$ cat config.mk
export PLATFORM = asap7
export DESIGN_NAME = alu_arbiter
export DESIGN_NICKNAME = d
export VERILOG_FILES = /design/src/rtl/alu_arbiter_pkg.sv /design/src/rtl/alu_arbiter_alu.sv /design/src/rtl/alu_arbiter.sv
export SDC_FILE = /design/constraint.sdc
export NUM_CORES = 1
export LEC_CHECK = 0
export ABC_AREA = 0
export BUFFER_PORTS_ARGS = -buffer_cell BUFx2_ASAP7_75t_R
export CORE_MARGIN = 1
export CORE_UTILIZATION = 45
export CORNER = TC
export CTS_CLUSTER_SIZE = 16
export DETAILED_ROUTE_END_ITERATION = 10
export MAX_ROUTING_LAYER = M5
export PLACE_DENSITY = 0.65
export SYNTH_ARGS = -nofsm -noshare
export SYNTH_HDL_FRONTEND = slang
export SYNTH_SLANG_ARGS = --single-unit
$ cat constraint.sdc
# times in ps, capacitances in fF
create_clock -name i_clk -period 725 [get_ports i_clk]
set_input_delay 72.5 -clock i_clk [delete_from_list [all_inputs] [get_ports i_clk]]
set_output_delay 72.5 -clock i_clk [all_outputs]
set_load 2 [all_outputs]
$ cat src/rtl/alu_arbiter_pkg.sv
// Purpose : shared constants for the two-port ALU arbiter (alucontrol codes, flag bit positions).
// Latency : n/a (package only).
// Backpressure: n/a.
package alu_arbiter_pkg;

  // alucontrol codes understood by the shared ALU
  localparam logic [2:0] ALU_ADD = 3'b000;
  localparam logic [2:0] ALU_SUB = 3'b001;
  localparam logic [2:0] ALU_AND = 3'b010;
  localparam logic [2:0] ALU_OR  = 3'b011;
  localparam logic [2:0] ALU_SLT = 3'b101;

  // bit positions inside the 4-bit {overflow,carry,zero,negative} flag vector
  localparam int FLAG_OV = 3;
  localparam int FLAG_C  = 2;
  localparam int FLAG_Z  = 1;
  localparam int FLAG_N  = 0;

endpackage

$ cat src/rtl/alu_arbiter_alu.sv
// Purpose : combinational 32-bit ALU (add, sub, and, or, slt) with {ov,c,z,n} flags.
// Latency : 0 cycles, purely combinational.
// Backpressure: none; the caller owns all flow control.
// Ports: i_a/i_b operands, i_op alucontrol code, o_result result, o_flags {ov,c,z,n}.
module alu_arbiter_alu
  import alu_arbiter_pkg::*;
#(
  parameter int WIDTH = 32
) (
  input  logic [WIDTH-1:0] i_a,
  input  logic [WIDTH-1:0] i_b,
  input  logic [2:0]       i_op,
  output logic [WIDTH-1:0] o_result,
  output logic [3:0]       o_flags
);

  // op[0] selects subtraction for both SUB and SLT: A + ~B + 1
  logic [WIDTH-1:0] w_b_eff;
  logic [WIDTH:0]   w_sum;
  logic             w_arith;

  assign w_b_eff = i_op[0] ? ~i_b : i_b;
  assign w_sum   = {1'b0, i_a} + {1'b0, w_b_eff} + {{WIDTH{1'b0}}, i_op[0]};
  assign w_arith = (i_op == ALU_ADD) || (i_op == ALU_SUB);

  always_comb begin
    o_result = '0;
    case (i_op)
      ALU_ADD, ALU_SUB: o_result = w_sum[WIDTH-1:0];
      ALU_AND:          o_result = i_a & i_b;
      ALU_OR:           o_result = i_a | i_b;
      // sign of the raw difference, no overflow correction
      ALU_SLT:          o_result = {{(WIDTH-1){1'b0}}, w_sum[WIDTH-1]};
      default:          o_result = '0;
    endcase
  end

  always_comb begin
    o_flags          = '0;
    // carry/overflow only carry meaning for add/sub; forced low otherwise
    o_flags[FLAG_C]  = w_arith & w_sum[WIDTH];
    o_flags[FLAG_OV] = w_arith & ~(i_a[WIDTH-1] ^ w_b_eff[WIDTH-1])
                               &  (i_a[WIDTH-1] ^ w_sum[WIDTH-1]);
    o_flags[FLAG_Z]  = (o_result == '0);
    o_flags[FLAG_N]  = o_result[WIDTH-1];
  end

endmodule

$ cat src/rtl/alu_arbiter.sv
// Purpose : round-robin sharing of one combinational ALU between two valid/ready requesters.
// Latency : 1 cycle from request acceptance to registered response; 1 op/cycle total.
// Backpressure: a port's request is only accepted while its response slot is empty or draining.
// Ports: i_clk/i_rst (async active-low), per port p: i_reqP_{valid,a,b,op}/o_reqP_ready,
//        o_rspP_{valid,result,flags}/i_rspP_ready; o_conflict_cnt saturating contention count.
module alu_arbiter
  import alu_arbiter_pkg::*;
#(
  parameter int WIDTH     = 32,
  parameter int PRIO_INIT = 0,
  parameter int CNT_W     = 16
) (
  input  logic             i_clk,
  input  logic             i_rst,
  input  logic             i_req0_valid,
  output logic             o_req0_ready,
  input  logic [WIDTH-1:0] i_req0_a,
  input  logic [WIDTH-1:0] i_req0_b,
  input  logic [2:0]       i_req0_op,
  output logic             o_rsp0_valid,
  input  logic             i_rsp0_ready,
  output logic [WIDTH-1:0] o_rsp0_result,
  output logic [3:0]       o_rsp0_flags,
  input  logic             i_req1_valid,
  output logic             o_req1_ready,
  input  logic [WIDTH-1:0] i_req1_a,
  input  logic [WIDTH-1:0] i_req1_b,
  input  logic [2:0]       i_req1_op,
  output logic             o_rsp1_valid,
  input  logic             i_rsp1_ready,
  output logic [WIDTH-1:0] o_rsp1_result,
  output logic [3:0]       o_rsp1_flags,
  output logic [CNT_W-1:0] o_conflict_cnt
);

  localparam logic PRIO_RST = 1'(PRIO_INIT);

  logic             r_prio;
  logic             r_rsp0_valid, r_rsp1_valid;
  logic [WIDTH-1:0] r_rsp0_result, r_rsp1_result;
  logic [3:0]       r_rsp0_flags, r_rsp1_flags;
  logic [CNT_W-1:0] r_conflict_cnt;

  logic             w_elig0, w_elig1, w_gnt0, w_gnt1;
  logic [WIDTH-1:0] w_alu_a, w_alu_b, w_alu_result;
  logic [2:0]       w_alu_op;
  logic [3:0]       w_alu_flags;

  // eligible = wants to issue and its slot can take new data this cycle;
  // held off while reset is asserted so nothing is accepted during reset
  assign w_elig0 = i_rst & i_req0_valid & (~r_rsp0_valid | i_rsp0_ready);
  assign w_elig1 = i_rst & i_req1_valid & (~r_rsp1_valid | i_rsp1_ready);

  // r_prio names the port that wins a tie
  assign w_gnt0 = w_elig0 & (~w_elig1 | ~r_prio);
  assign w_gnt1 = w_elig1 & (~w_elig0 |  r_prio);

  assign o_req0_ready = w_gnt0;
  assign o_req1_ready = w_gnt1;

  // port 0 is the default selection when nobody is granted
  assign w_alu_a  = w_gnt1 ? i_req1_a  : i_req0_a;
  assign w_alu_b  = w_gnt1 ? i_req1_b  : i_req0_b;
  assign w_alu_op = w_gnt1 ? i_req1_op : i_req0_op;

  alu_arbiter_alu #(.WIDTH(WIDTH)) u_alu (
    .i_a      (w_alu_a),
    .i_b      (w_alu_b),
    .i_op     (w_alu_op),
    .o_result (w_alu_result),
    .o_flags  (w_alu_flags)
  );

  // the winner hands priority to the other port; idle cycles keep it
  always_ff @(posedge i_clk or negedge i_rst) begin
    if (!i_rst)      r_prio <= PRIO_RST;
    else if (w_gnt0) r_prio <= 1'b1;
    else if (w_gnt1) r_prio <= 1'b0;
  end

  // response slots: a new grant overrides a same-cycle drain (no bubble)
  always_ff @(posedge i_clk or negedge i_rst) begin
    if (!i_rst) begin
      r_rsp0_valid  <= 1'b0;
      r_rsp0_result <= '0;
      r_rsp0_flags  <= '0;
    end else if (w_gnt0) begin
      r_rsp0_valid  <= 1'b1;
      r_rsp0_result <= w_alu_result;
      r_rsp0_flags  <= w_alu_flags;
    end else if (i_rsp0_ready) begin
      r_rsp0_valid  <= 1'b0;
    end
  end

  always_ff @(posedge i_clk or negedge i_rst) begin
    if (!i_rst) begin
      r_rsp1_valid  <= 1'b0;
      r_rsp1_result <= '0;
      r_rsp1_flags  <= '0;
    end else if (w_gnt1) begin
      r_rsp1_valid  <= 1'b1;
      r_rsp1_result <= w_alu_result;
      r_rsp1_flags  <= w_alu_flags;
    end else if (i_rsp1_ready) begin
      r_rsp1_valid  <= 1'b0;
    end
  end

  always_ff @(posedge i_clk or negedge i_rst) begin
    if (!i_rst)
      r_conflict_cnt <= '0;
    else if (w_elig0 && w_elig1 && (r_conflict_cnt != {CNT_W{1'b1}}))
      r_conflict_cnt <= r_conflict_cnt + 1'b1;
  end

  assign o_rsp0_valid   = r_rsp0_valid;
  assign o_rsp0_result  = r_rsp0_result;
  assign o_rsp0_flags   = r_rsp0_flags;
  assign o_rsp1_valid   = r_rsp1_valid;
  assign o_rsp1_result  = r_rsp1_result;
  assign o_rsp1_flags   = r_rsp1_flags;
  assign o_conflict_cnt = r_conflict_cnt;

endmodule

Yosys cells after proc, flatten, opt, wreduce, memory -nomap -nowiden
Index checks and enable logic that the tools add are counted.

Output and inout port bits: 92. Register bits after elaboration: 91. Word-level logic and storage cells: 60. Input port bits: 140.

$add $sub $neg: 3. Muxes and demuxes: 11. Bitwise logic cells: 24. Reduce and logical (&&, ||, !) cells: 9. Eq/ne operators: 5.

Operator list (count): 32-bit case mux with 4 select lines (1); 32-bit two-way mux (3); 32-bit by 32-bit adder with 33-bit output (1); 33-bit by 1-bit adder with 33-bit output (1); 32-bit bitwise AND (1); 32-bit zero test (1); 32-bit inverter (1); 32-bit bitwise OR (1); 16-bit by 1-bit adder with 16-bit output, second input constant (1); 16-bit inequality test, second input constant (1); 1-bit bitwise AND (9); 3-bit by 2-bit equality test with 1-bit output, second input constant (2); 1-bit two-way mux (6); 1-bit inverter (6); 2-bit nonzero test (3); 1-bit bitwise OR (4); 3-bit by 1-bit equality test with 1-bit output, second input constant (1); 3-bit equality test, second input constant (1); 3-bit zero test (1); 3-bit two-way mux (1); 1-bit logical AND (2); 2-bit OR reduction (1); 1-bit XOR (2); 1-bit logical OR (1).

Logic depth before layout (Yosys ltp)
Gate-level depths: netlist (run 1).

Word-level depth: 13. Gate-level depth with buffers: 21. Gate-level depth less buffers: 18.

Cells and area by module
From an unflattened synthesis (run 1), not the netlist that was laid out.

Cell total of the unflattened synthesis: 1506. Area, all modules: 171.898 um^2.

Modules (own cells, without submodules): alu_arbiter_alu (area each 99.931 um^2, cells an instance 948, times used 1, sequential area each 0.000 um^2); alu_arbiter (area each 71.967 um^2, cells an instance 558, times used 1, sequential area each 34.496 um^2).

Least setup slack after synthesis (run 1)
Ideal clock, no wire load.

Path kind: reg2reg. Start: register r_prio. End: register r_rsp1_flags[1], in the netlist o_rsp1_flags[1]. Data arrival time: 667.3 ps. Clock period less this slack: 688.6 ps. Data required time: 703.7 ps. Cell stages (with the launch flop): 22. Slack: 36.4 ps. Setup time: 21.3 ps. Cells stage by stage: DFFASRHQNx1 -> OA211x2 -> BUFx6f -> OR3x1 -> INVx2 -> BUFx6f -> BUFx12f -> NOR2x1 -> OR2x2 -> FAx1 -> INVx1 -> OA211x2 -> OR4x1 -> OA211x2 -> NOR2x1 -> AOI211x1 -> NOR3x1 -> AND5x1 -> AND5x1 -> AND5x1 -> AND4x1 -> AO32x2.

Cells in the longest elaborated chain, start to end: 9. Elaborated cells between the ends (all ways): 19. Those cells by class: add/sub: 2; eq/ne: 4; mux: 5; bitwise: 5; reduce/logical: 3.

Ends and longest elaborated chain: from (decl) (RTL line alu_arbiter.sv:38) `logic r_prio;`; from (signal assigned) (RTL line alu_arbiter.sv:76) `if (!i_rst) r_prio <= PRIO_RST;`; from (signal assigned) (RTL line alu_arbiter.sv:77) `else if (w_gnt0) r_prio <= 1'b1;`; from (signal assigned) (RTL line alu_arbiter.sv:78) `else if (w_gnt1) r_prio <= 1'b0;`; 1-bit bitwise OR * (RTL line alu_arbiter.sv:56) `assign w_gnt1 = w_elig1 & (~w_elig0 | r_prio);`; 1-bit bitwise AND * (RTL line alu_arbiter.sv:56); 32-bit two-way mux (RTL line alu_arbiter.sv:63) `assign w_alu_b = w_gnt1 ? i_req1_b : i_req0_b;`; 32-bit inverter (RTL line alu_arbiter_alu.sv:22) `assign w_b_eff = i_op[0] ? ~i_b : i_b;`; 32-bit two-way mux (RTL line alu_arbiter_alu.sv:22); 32-bit by 32-bit adder with 33-bit output (RTL line alu_arbiter_alu.sv:23) `assign w_sum = {1'b0, i_a} + {1'b0, w_b_eff} + {{WIDTH{1'b0}}, i_op[0]};`; 33-bit by 1-bit adder with 33-bit output (RTL line alu_arbiter_alu.sv:23); 32-bit case mux with 4 select lines (RTL line alu_arbiter_alu.sv:28) `case (i_op)`; 32-bit zero test (RTL line alu_arbiter_alu.sv:44) `o_flags[FLAG_Z] = (o_result == '0);`; to (signal assigned) (RTL line alu_arbiter.sv:104) `r_rsp1_flags <= w_alu_flags;`; to (decl) (RTL line alu_arbiter.sv:41) `logic [3:0] r_rsp0_flags, r_rsp1_flags;`.

Every way passes the cells marked *; elsewhere a longest branch is shown, timed or not. A chain may end at the register's enable or synchronous reset.

Worst setup path in the final report (run 1)
Ends and elaborated chain as after synthesis.

==> flow_metrics.py, run 1 <==
metrics = {
    "timing": {
        "slew_headroom_pct": 4.806,
        "final.setup_skew_ps": 4.961,
        "finalSetupViolCount": 0,
        "final_min_period_over_clock_period_pct": 99.79,
        "setup_tns_ps": 0,
        "postLayoutSetupSlackWorst_ps": 1.496,
        "rsz0062_at_grt": "false",
        "final.min_clock_period_ps": 723.5,
        "slew_violations": 0,
        "report.final.hold_viol_count": 0,
        "max_freq_mhz": 1382,
        "tightestPinTransition_ps": 304.6,
    },
    "place": {
        "port_buffers": 231,
        "gpl.final_weighted_congestion": 0.6367,
        "detailed_place_hpwl_um": 3121,
        "placement.setup.worst_slack_ps": 22.79,
    },
    "detailed_routing": {
        "first_pass_iters": 4,
        "vias_per_cell": 7.665,
        "detail_route.wirelength_um": 3950,
        "route.vias.total": 12455,
        "route.detailed.drc": 0,
        "detailedRoute.firstIterationViolations": 388,
        "routed_wire_length_per_instance_um": 2.431,
        "postRouteAntennaNets": 0,
    },
    "critical_path": {
        "crit_family": "simple AND/OR/NAND/NOR gates",
        "path_cells": "OA211x2 > OR3x1 > BUFx10 > AO21x1 > XOR2x2 > AND4x1 > AND4x1 > AND2x2 > AO211x2 > XOR2x2 > AOI21x1 > AND5x1 > AND4x1 > AO32x2",
        "timing.critical_path.mode_cell": "AND4x1_ASAP7_75t_R",
        "timing.critical_path.slowest_stage_cell": "DFFASRHQNx1_ASAP7_75t_R",
        "required_time_at_the_worst_slack_endpoint_ps": 771,
        "cp_slowest_stage_delay_ps": 76,
        "reg2regPathDepth": 14,
        "critPathKind": "flop to flop",
        "peak_fanout_along_the_critical_path": 144,
        "critical_path.n_buffers_inverters": 1,
        "worstSetupPathDepth": 14,
        "critical_path.startpoint_type": "flop",
        "crit_path_end_kind": "flop",
        "arrival_ps": 769,
    },
    "finish": {
        "final_nets": 1627,
        "drive_above_1_share_pct": 50.03,
        "area_growth_pct": 14.42,
        "num-fill-cells": 1892,
        "insertedDiodeCount": 0,
        "finish.utilization_pct": 52.44,
    },
    "cts": {
        "ctsRootBufferMaster": "BUFx4_ASAP7_75t_R",
        "clock_latency_ps": 66,
        "cts-resized-gates": 0,
        "tritoncts.num_buffers": 9,
        "numClockSinks": 89,
        "clock_transition_at_the_register_clock_pins_on_the_worst_setup_and_hold_paths_after_cts_ps": 27,
        "cts_hold_repair.buffers": 0,
        "post-cts-setup-buffers": 0,
        "cts_tree": "built",
        "cts.path.max_buffers": 2,
        "cts_max_level": 3,
    },
    "logic_synthesis": {
        "synth_warnings": 1,
        "synthesis.area_per_instance_um2": 0.1247,
        "asr_flop_ratio_synth_pct": 100.0,
        "synth-seq-area-share_pct": 22.16,
        "yosys_most_used_dff": "DFFASRHQNx1_ASAP7_75t_R",
        "synth-seq-cells": 89,
        "cell_area_after_synthesis_um2": 152.2,
        "synth_cell_types": 47,
        "synth_cells": 1221,
    },
    "global_route": {
        "largest_net_degree_at_the_start_of_global_routing": 145,
        "grt_first_pass_wirelength_um": 5961,
        "gr-total-overflow": 0,
        "globalRouteTotalUtil_pct": 14.63,
        "first_global_vias": 11043,
    },
    "floorplanning": {
        "core_area_um2": 332.1,
        "die_width_um": 20.39,
        "io-pin-count": 232,
        "die_height_um": 20.39,
        "rows": 67,
        "floorplan.initialDensity_pct": 45.83,
        "fp.dieArea_um2": 415.8,
    },
    "worst_hold_path": {
        "hold_class": "primary input to async pin",
    },
    "power": {
        "vdd_ir_drop_max_mv": 1.234,
        "pwr_density_cell_mw_per_mm2": 4576,
        "static-leakage-power_nw": 129.2,
    },
    "outcome": {
        "status": "finished clean",
    },
    "flow_run": {
        "cap_viol_max_count": 0,
    },
}
==> kinds of logic after synthesis <==
logic type      after synthesis  share of synthesized area (%)
compound gates              396                          30.76
simple gates                329                          20.11
fa+ha+maj                    54                          4.703
flops                        89                          22.16
xor+xnor                    129                          13.63
other cells                   1                        0.02874
buf+inv                     223                          8.611
==> final cells by class <==
cell class / count / area [um2] / area share (%)
Multi-Input combinational cell: 908 / 105.3 / 60.48
Sequential cell: 89 / 33.74 / 19.37
Timing Repair Buffer: 255 / 19.42 / 11.15
Inverter: 134 / 5.890 / 3.382
Tap cell: 134 / 3.907 / 2.244
Tie cell: 89 / 3.893 / 2.235
Clock buffer: 14 / 1.808 / 1.038
Clock inverter: 2 / 0.1750 / 0.1005
==> per-layer routing <==
layer	share of wire, %	track usage (%)	wire (um)
M3	44	20.22	1724
M2	43	30.00	1709
M6	0	-	0
M7	0	-	0
M5	2.9	2.390	114
M4	10	2.471	403
==> metrics by stage <==
step	cell area, um2	std cells	power, mW	hold WS (ps)
2_1_floorplan	156.1	1309	0.6013	51.34
3_3_place_gp	172.2	1609	0.7007	58.40
3_5_place_dp	172.2	1609	0.7036	59.73
4_1_cts	174.2	1625	0.7988	38.61
5_1_grt	174.2	1625	0.8264	27.26
6_report	174.2	1625	0.7970	17.84
==> power breakdown <==
part	total [mW]	leakage [nW]	switching [mW]	internal, mW
clock	0.0970	2.58	0.0488	0.0481
sequential	0.197	15.7	0.0201	0.177
combinational	0.503	111	0.254	0.248
total	0.797	129	0.323	0.474
==> Yosys cell counts, types with 14 or more instances <==
| cell type | number | area share [%] |
|---|---|---|
| INVx1_ASAP7_75t_R | 133 | 3.8 |
| AO21x1_ASAP7_75t_R | 114 | 6.6 |
| DFFASRHQNx1_ASAP7_75t_R | 89 | 22 |
| OA21x2_ASAP7_75t_R | 87 | 5.8 |
| AND2x2_ASAP7_75t_R | 79 | 4.5 |
| BUFx2_ASAP7_75t_R | 72 | 3.4 |
| NAND2x1_ASAP7_75t_R | 67 | 3.9 |
| XNOR2x2_ASAP7_75t_R | 65 | 6.8 |
| XOR2x2_ASAP7_75t_R | 60 | 6.3 |
| MAJx2_ASAP7_75t_R | 53 | 4.6 |
| OA211x2_ASAP7_75t_R | 50 | 3.8 |
| OR2x2_ASAP7_75t_R | 35 | 2.0 |
| OR3x1_ASAP7_75t_R | 28 | 1.6 |
| AND3x1_ASAP7_75t_R | 25 | 1.4 |
| NOR2x1_ASAP7_75t_R | 25 | 1.4 |
| AOI21x1_ASAP7_75t_R | 23 | 1.8 |
| OAI21x1_ASAP7_75t_R | 23 | 1.8 |
| AND4x1_ASAP7_75t_R | 22 | 1.5 |
| OR4x1_ASAP7_75t_R | 20 | 1.3 |
| OA31x2_ASAP7_75t_R | 16 | 2.3 |
| AO22x1_ASAP7_75t_R | 14 | 1.2 |
| OR5x1_ASAP7_75t_R | 14 | 1.1 |
==> layout by cell type, fill, tap and decap left out, types with 11 or more instances in the layout <==
cell,Yosys,routed
XOR2x2_ASAP7_75t_R,60,60
BUFx2_ASAP7_75t_R,72,231
AO21x1_ASAP7_75t_R,114,114
OA21x2_ASAP7_75t_R,87,87
OA31x2_ASAP7_75t_R,16,16
OA211x2_ASAP7_75t_R,50,50
NOR2x1_ASAP7_75t_R,25,25
INVx1_ASAP7_75t_R,133,133
AND4x1_ASAP7_75t_R,22,22
NAND2x1_ASAP7_75t_R,67,67
OR2x2_ASAP7_75t_R,35,35
MAJx2_ASAP7_75t_R,53,53
AO22x1_ASAP7_75t_R,14,14
OR5x1_ASAP7_75t_R,14,14
OR3x1_ASAP7_75t_R,28,28
OR4x1_ASAP7_75t_R,20,20
AND2x2_ASAP7_75t_R,79,79
OAI21x1_ASAP7_75t_R,23,23
AND3x1_ASAP7_75t_R,25,25
AOI22x1_ASAP7_75t_R,11,11
AO221x1_ASAP7_75t_R,11,11
DFFASRHQNx1_ASAP7_75t_R,89,89
TIEHIx1_ASAP7_75t_R,1,89
AO32x1_ASAP7_75t_R,11,11
XNOR2x2_ASAP7_75t_R,65,65
BUFx3_ASAP7_75t_R,10,19
AOI21x1_ASAP7_75t_R,23,23
==> worst paths after layout <==
path,startpoint,end,slack (ps)
min in group i_clk,i_rsp0_ready,o_rsp0_valid,54
max in group asynchronous,i_rst,o_rsp0_flags[1],601
worst max register to register,r_prio,o_rsp1_flags[1],1
worst max-delay path,r_prio,o_rsp1_flags[1],1
worst min-delay path,i_rst,o_rsp1_valid,18
worst min register to register,o_conflict_cnt[15],o_conflict_cnt[15],58
==> worst reg2reg max path, stage delays in order (launching register included) <==
cell and delay, ps:
DFFASRHQNx1_ASAP7_75t_R 76, OA211x2_ASAP7_75t_R 56, OR3x1_ASAP7_75t_R 47, BUFx10_ASAP7_75t_R 49, AO21x1_ASAP7_75t_R 150, XOR2x2_ASAP7_75t_R 48
AND4x1_ASAP7_75t_R 43, AND4x1_ASAP7_75t_R 37, AND2x2_ASAP7_75t_R 22, AO211x2_ASAP7_75t_R 30, XOR2x2_ASAP7_75t_R 30, AOI21x1_ASAP7_75t_R 12
AND5x1_ASAP7_75t_R 42, AND4x1_ASAP7_75t_R 35, AO32x2_ASAP7_75t_R 30
==> registers in the layout (all words and copies together) (netlist names) <==
| name | flops |
|---|---|
| r_prio | 1 |
| o_rsp0_flags | 4 |
| o_rsp1_result | 31 |
| o_rsp0_valid | 1 |
| o_conflict_cnt | 16 |
| o_rsp0_result | 31 |
| o_rsp1_flags | 4 |
| o_rsp1_valid | 1 |
No activity file was read; power rests on OpenSTA's default activity.
==> run 2: changes to the inputs <==
Settings changed: SETUP_SLACK_MARGIN set to 15.0.
==> flow_metrics.py, run 2 (synthesis results as in run 1) <==
metrics = {
    "place": {
        "placement.setup.worst_slack_ps": 22.79,
        "detailed_place_hpwl_um": 3121,
        "port_buffers": 231,
        "gpl.final_weighted_congestion": 0.6367,
    },
    "timing": {
        "final.min_clock_period_ps": 707.7,
        "finalSetupViolCount": 0,
        "postLayoutSetupSlackWorst_ps": 17.29,
        "final.setup_skew_ps": 4.968,
        "max_freq_mhz": 1413,
        "final_min_period_over_clock_period_pct": 97.62,
        "slew_violations": 42,
        "report.final.hold_viol_count": 0,
        "setup_tns_ps": 0,
        "tightestPinTransition_ps": 364.2,
        "rsz0062_at_grt": "false",
        "slew_headroom_pct": -13.80,
    },
    "detailed_routing": {
        "route.detailed.drc": 0,
        "detailedRoute.firstIterationViolations": 377,
        "postRouteAntennaNets": 0,
        "vias_per_cell": 7.681,
        "route.vias.total": 12505,
        "first_pass_iters": 4,
        "routed_wire_length_per_instance_um": 2.435,
        "detail_route.wirelength_um": 3964,
    },
    "power": {
        "clkPwrFrac_pct": 12.1,
        "vdd_ir_drop_max_mv": 1.235,
        "p_int_mw": 0.4747,
        "power_switching_share_pct": 40.54,
        "comb_power_share_pct": 63.2,
        "pwr_density_cell_mw_per_mm2": 4575,
        "power.switching_mw": 0.3238,
        "power_frac_seq_pct": 24.7,
        "static-leakage-power_nw": 129.9,
    },
    "critical_path": {
        "arrival_ps": 754,
        "regToRegSetupSlack_ps": 17,
        "required_time_at_the_worst_slack_endpoint_ps": 771,
        "r2r_end": "o_rsp1_flags[1]",
        "peak_fanout_along_the_critical_path": 109,
        "critical_path.startpoint_type": "flop",
        "reg2regPathDepth": 15,
        "cp_slowest_stage_delay_ps": 73,
        "reg2reg_from": "r_prio",
        "timing.critical_path.slowest_stage_cell": "DFFASRHQNx1_ASAP7_75t_R",
        "critPathKind": "flop to flop",
        "path_cells": "OA211x2 > OR3x1 > INVx3 > BUFx10 > OA21x2 > XOR2x2 > AND4x1 > AND3x1 > AO221x1 > AO32x1 > OR3x1 > XNOR2x2 > AOI21x1 > AND4x1 > AO32x2",
        "crit_path_end_kind": "flop",
    },
    "floorplanning": {
        "die_width_um": 20.39,
        "core_area_um2": 332.1,
        "die_height_um": 20.39,
        "fp.dieArea_um2": 415.8,
        "io-pin-count": 232,
        "rows": 67,
        "floorplan.initialDensity_pct": 45.83,
    },
    "cts": {
        "cts_hold_repair.buffers": 0,
        "cts_max_level": 3,
        "numClockSinks": 89,
        "ctsRootBufferMaster": "BUFx4_ASAP7_75t_R",
        "cts.path.max_buffers": 2,
        "cts_tree": "built",
        "tritoncts.num_buffers": 9,
        "clock_transition_at_the_register_clock_pins_on_the_worst_setup_and_hold_paths_after_cts_ps": 27,
        "clock_latency_ps": 66,
    },
    "finish": {
        "final_cell_mix": "BUFx2_ASAP7_75t_R, INVx1_ASAP7_75t_R, AO21x1_ASAP7_75t_R",
        "insertedDiodeCount": 0,
        "final_nets": 1630,
        "drive_above_1_share_pct": 50.20,
        "area_growth_pct": 14.67,
        "most_common_cell_after_layout_fill_and_taps_aside": "BUFx2_ASAP7_75t_R",
    },
    "outcome": {
        "failed_checks": "max-slew violations",
        "status": "finished, violations left",
    },
    "global_route": {
        "grt_first_pass_wirelength_um": 5961,
        "largest_net_degree_at_the_start_of_global_routing": 145,
        "first_global_vias": 11043,
        "globalRouteTotalUtil_pct": 14.63,
        "gr-total-overflow": 0,
    },
    "flow_run": {
        "cap_viol_max_count": 0,
    },
    "worst_hold_path": {
        "hold_class": "primary input to async pin",
    },
}
run 2: changes by cell type in the layout (fill, tap and decap cells not counted), sizes merged:
cell / previous run / this run
BUF: 269 / 272
run 2: timing repair:
| action | in CTS | in global routing |
|---|---|---|
| gates resized for setup | 0 | 4 |
| setup buffers | 0 | 3 |
| endpoints found under the setup margin | 0 | 2 |
run 2: layer usage:
| metal | share of wire [%] | global-route usage, % | routed length (um) |
|---|---|---|---|
| M6 | 0 | - | 0 |
| M5 | 2.9 | 2.390 | 115 |
| M4 | 10 | 2.471 | 416 |
| M3 | 44 | 20.22 | 1730 |
| M7 | 0 | - | 0 |
| M2 | 43 | 30.00 | 1702 |
run 2: final cells by class:
class                   instances  area, um2
clock inverters                 2     0.1750
clock buffers                  14      1.808
fillers                      1893      157.6
tie cells                      89      3.893
repair buffers                258      19.80
multi-input cells             908      105.3
well taps                     134      3.907
flip-flops and latches         89      33.74
inverters                     134      5.890
run 2: metrics by stage:
step | total power, mW | hold slack, ps | area, um2 | utilization, % | instances
finish | 0.7986 | 18.58 | 174.6 | 52.55 | 1628
global route | 0.8278 | 27.26 | 174.6 | 52.55 | 1628
CTS | 0.7988 | 38.61 | 174.2 | 52.44 | 1625
detailed placement | 0.7036 | 59.73 | 172.2 | 51.84 | 1609
global placement | 0.7007 | 58.40 | 172.2 | 51.84 | 1609
floorplan | 0.6013 | 51.34 | 156.1 | - | 1309
run 2: worst max path at each step:
stage	startpoint	slack, ps	to	cells after the start
5_1_grt	r_prio	14	o_rsp1_flags[1]	15
4_1_cts	r_prio	40	o_rsp1_flags[1]	18
6_report	r_prio	17	o_rsp1_flags[1]	15
2_1_floorplan	r_prio	36	o_rsp1_flags[1]	21
3_3_place_gp	i_rsp0_ready	32	o_rsp1_flags[1]	19
3_5_place_dp	i_rsp0_ready	23	o_rsp1_flags[1]	19
run 2: worst max-delay path: cells and delay by family (launching register included):
| family | cells | cell delay (ps) |
|---|---|---|
| flops | 1 | 73 |
| compound gates | 6 | 236 |
| simple gates | 5 | 184 |
| xor+xnor | 2 | 80 |
| buf+inv | 2 | 57 |
run 2: power by group through the flow:
stage	sequential, mW	combinational, mW	clock (mW)
finish	0.197	0.505	0.0969
global route	0.199	0.527	0.102
CTS	0.197	0.503	0.0983
global placement	0.201	0.500	0
floorplan	0.198	0.403	0
detailed placement	0.201	0.503	0
==> run 3: changes to the inputs <==
Settings changed: CTS_BUF_LIST set to BUFx8_ASAP7_75t_R.
==> flow_metrics.py, run 3 (synthesis results as in run 1) <==
metrics = {
    "worst_hold_path": {
        "hold_class": "primary input to async pin",
    },
    "critical_path": {
        "critical_path.startpoint_type": "flop",
        "reg2reg_from": "r_prio",
        "critPathKind": "flop to flop",
        "r2r_end": "o_rsp1_flags[1]",
        "peak_fanout_along_the_critical_path": 109,
        "regToRegSetupSlack_ps": 25,
        "required_time_at_the_worst_slack_endpoint_ps": 760,
        "crit_path_end_kind": "flop",
        "arrival_ps": 735,
        "reg2regPathDepth": 15,
    },
    "power": {
        "power_frac_seq_pct": 24.8,
        "pwr_density_cell_mw_per_mm2": 4572,
        "comb_power_share_pct": 63.2,
        "power_switching_share_pct": 40.78,
        "vdd_ir_drop_max_mv": 1.379,
        "p_int_mw": 0.4726,
        "power.switching_mw": 0.3256,
        "static-leakage-power_nw": 129.9,
        "clkPwrFrac_pct": 12.0,
    },
    "floorplanning": {
        "die_width_um": 20.39,
        "rows": 67,
        "die_height_um": 20.39,
        "floorplan.initialDensity_pct": 45.83,
        "io-pin-count": 232,
        "fp.dieArea_um2": 415.8,
        "core_area_um2": 332.1,
    },
    "timing": {
        "tightestPinTransition_ps": 299.3,
        "rsz0062_at_grt": "false",
        "timing.hold.ws_ps": 31.88,
        "report.final.hold_viol_count": 0,
        "finalSetupViolCount": 0,
        "setup_tns_ps": 0,
        "final.setup_skew_ps": 3.842,
        "final.min_clock_period_ps": 699.6,
        "slew_headroom_pct": 6.478,
        "max_freq_mhz": 1429,
        "final_min_period_over_clock_period_pct": 96.50,
        "slew_violations": 0,
    },
    "detailed_routing": {
        "route.detailed.drc": 0,
        "detailedRoute.firstIterationViolations": 347,
        "routed_wire_length_per_instance_um": 2.435,
        "first_pass_iters": 4,
        "detail_route.wirelength_um": 3964,
        "route.vias.total": 12468,
        "postRouteAntennaNets": 0,
        "vias_per_cell": 7.658,
    },
    "place": {
        "detailed_place_hpwl_um": 3121,
        "placedInstanceArea_um2": 172.2,
        "port_buffers": 231,
        "gpl.final_weighted_congestion": 0.6367,
    },
    "finish": {
        "most_common_cell_after_layout_fill_and_taps_aside": "BUFx2_ASAP7_75t_R",
        "final_design_area_no_fill_um2": 174.6,
        "final_cell_mix": "BUFx2_ASAP7_75t_R, INVx1_ASAP7_75t_R, AO21x1_ASAP7_75t_R",
        "num-fill-cells": 1897,
        "final_nets": 1630,
        "insertedDiodeCount": 0,
        "drive_above_1_share_pct": 50.13,
        "area_growth_pct": 14.70,
    },
    "cts": {
        "clock_latency_ps": 55,
        "cts_tree": "built",
        "numClockSinks": 89,
        "cts_max_level": 3,
        "ctsRootBufferMaster": "BUFx8_ASAP7_75t_R",
        "tritoncts.num_buffers": 9,
        "clock_transition_at_the_register_clock_pins_on_the_worst_setup_and_hold_paths_after_cts_ps": 18,
        "cts.path.max_buffers": 2,
        "cts_hold_repair.buffers": 0,
    },
    "global_route": {
        "first_global_vias": 11044,
        "globalRouteTotalUtil_pct": 14.62,
        "grt_first_pass_wirelength_um": 5963,
        "largest_net_degree_at_the_start_of_global_routing": 145,
        "gr-total-overflow": 0,
    },
    "outcome": {
        "status": "finished clean",
    },
    "flow_run": {
        "cap_viol_max_count": 0,
    },
}
-- run 3: cell types whose count changed in the layout (fill, tap and decap cells not counted), sizes merged --
cell  previous run  this run
BUF            272       267
INV            136       141
-- run 3: power by group through the flow --
stage	Combinational, mW	Sequential, mW	Clock [mW]
2_1_floorplan	0.403	0.198	0
3_3_place_gp	0.500	0.201	0
3_5_place_dp	0.503	0.201	0
4_1_cts	0.503	0.198	0.0969
5_1_grt	0.527	0.200	0.101
6_report	0.505	0.198	0.0957
-- run 3: through the flow --
step / instances / total power, mW / util [%] / worst slack (ps)
floorplan: 1309 / 0.6013 / - / 36.43
global placement: 1609 / 0.7007 / 51.84 / 31.64
detailed placement: 1609 / 0.7036 / 51.84 / 22.79
CTS: 1625 / 0.7982 / 52.45 / 41.63
global route: 1628 / 0.8273 / 52.57 / 15.06
finish: 1628 / 0.7983 / 52.57 / 25.39
-- run 3: timing repair --
action,4_1_cts,5_1_grt
setup buffers,0,3
endpoints found under the setup margin,0,2
resized for setup,0,4
-- run 3: final cells by class --
class	count	area, um2	share of cell area (%)
tie	89	3.893	2.230
sequential	89	33.74	19.32
clock buffer	9	1.575	0.9019
timing repair buffer	258	19.80	11.34
clock inverter	7	0.4520	0.2589
tap	134	3.907	2.238
inverter	134	5.890	3.374
multi-input combinational	908	105.3	60.33
-- run 3: per-layer routing --
metal	track usage [%]	wire [um]	share of wire, %
M3	20.29	1737	44
M7	-	0	0
M2	29.91	1722	43
M5	2.182	110	2.8
M6	-	0	0
M4	2.641	394	9.9
-- run 3: worst max-delay path, cell delays in order (launching register included) --
cell                     delay [ps]
DFFASRHQNx1_ASAP7_75t_R          70
OA211x2_ASAP7_75t_R              54
OR3x1_ASAP7_75t_R                50
INVx3_ASAP7_75t_R                16
BUFx10_ASAP7_75t_R               41
OA222x2_ASAP7_75t_R              69
NOR2x1_ASAP7_75t_R               26
AND2x2_ASAP7_75t_R               31
AO221x1_ASAP7_75t_R              37
XNOR2x1_ASAP7_75t_R              25
AOI22x1_ASAP7_75t_R              23
AND5x1_ASAP7_75t_R               46
AND5x1_ASAP7_75t_R               43
AND5x1_ASAP7_75t_R               40
AND4x1_ASAP7_75t_R               35
AO32x2_ASAP7_75t_R               30
-- run 3: worst max path at each step --
stage            startpoint         endpoint  slack (ps)  cells after the start
3_3_place_gp   i_rsp0_ready  o_rsp1_flags[1]          32                     19
2_1_floorplan        r_prio  o_rsp1_flags[1]          36                     21
3_5_place_dp   i_rsp0_ready  o_rsp1_flags[1]          23                     19
5_1_grt              r_prio  o_rsp1_flags[1]          15                     15
6_report             r_prio  o_rsp1_flags[1]          25                     15
4_1_cts              r_prio  o_rsp1_flags[1]          42                     18
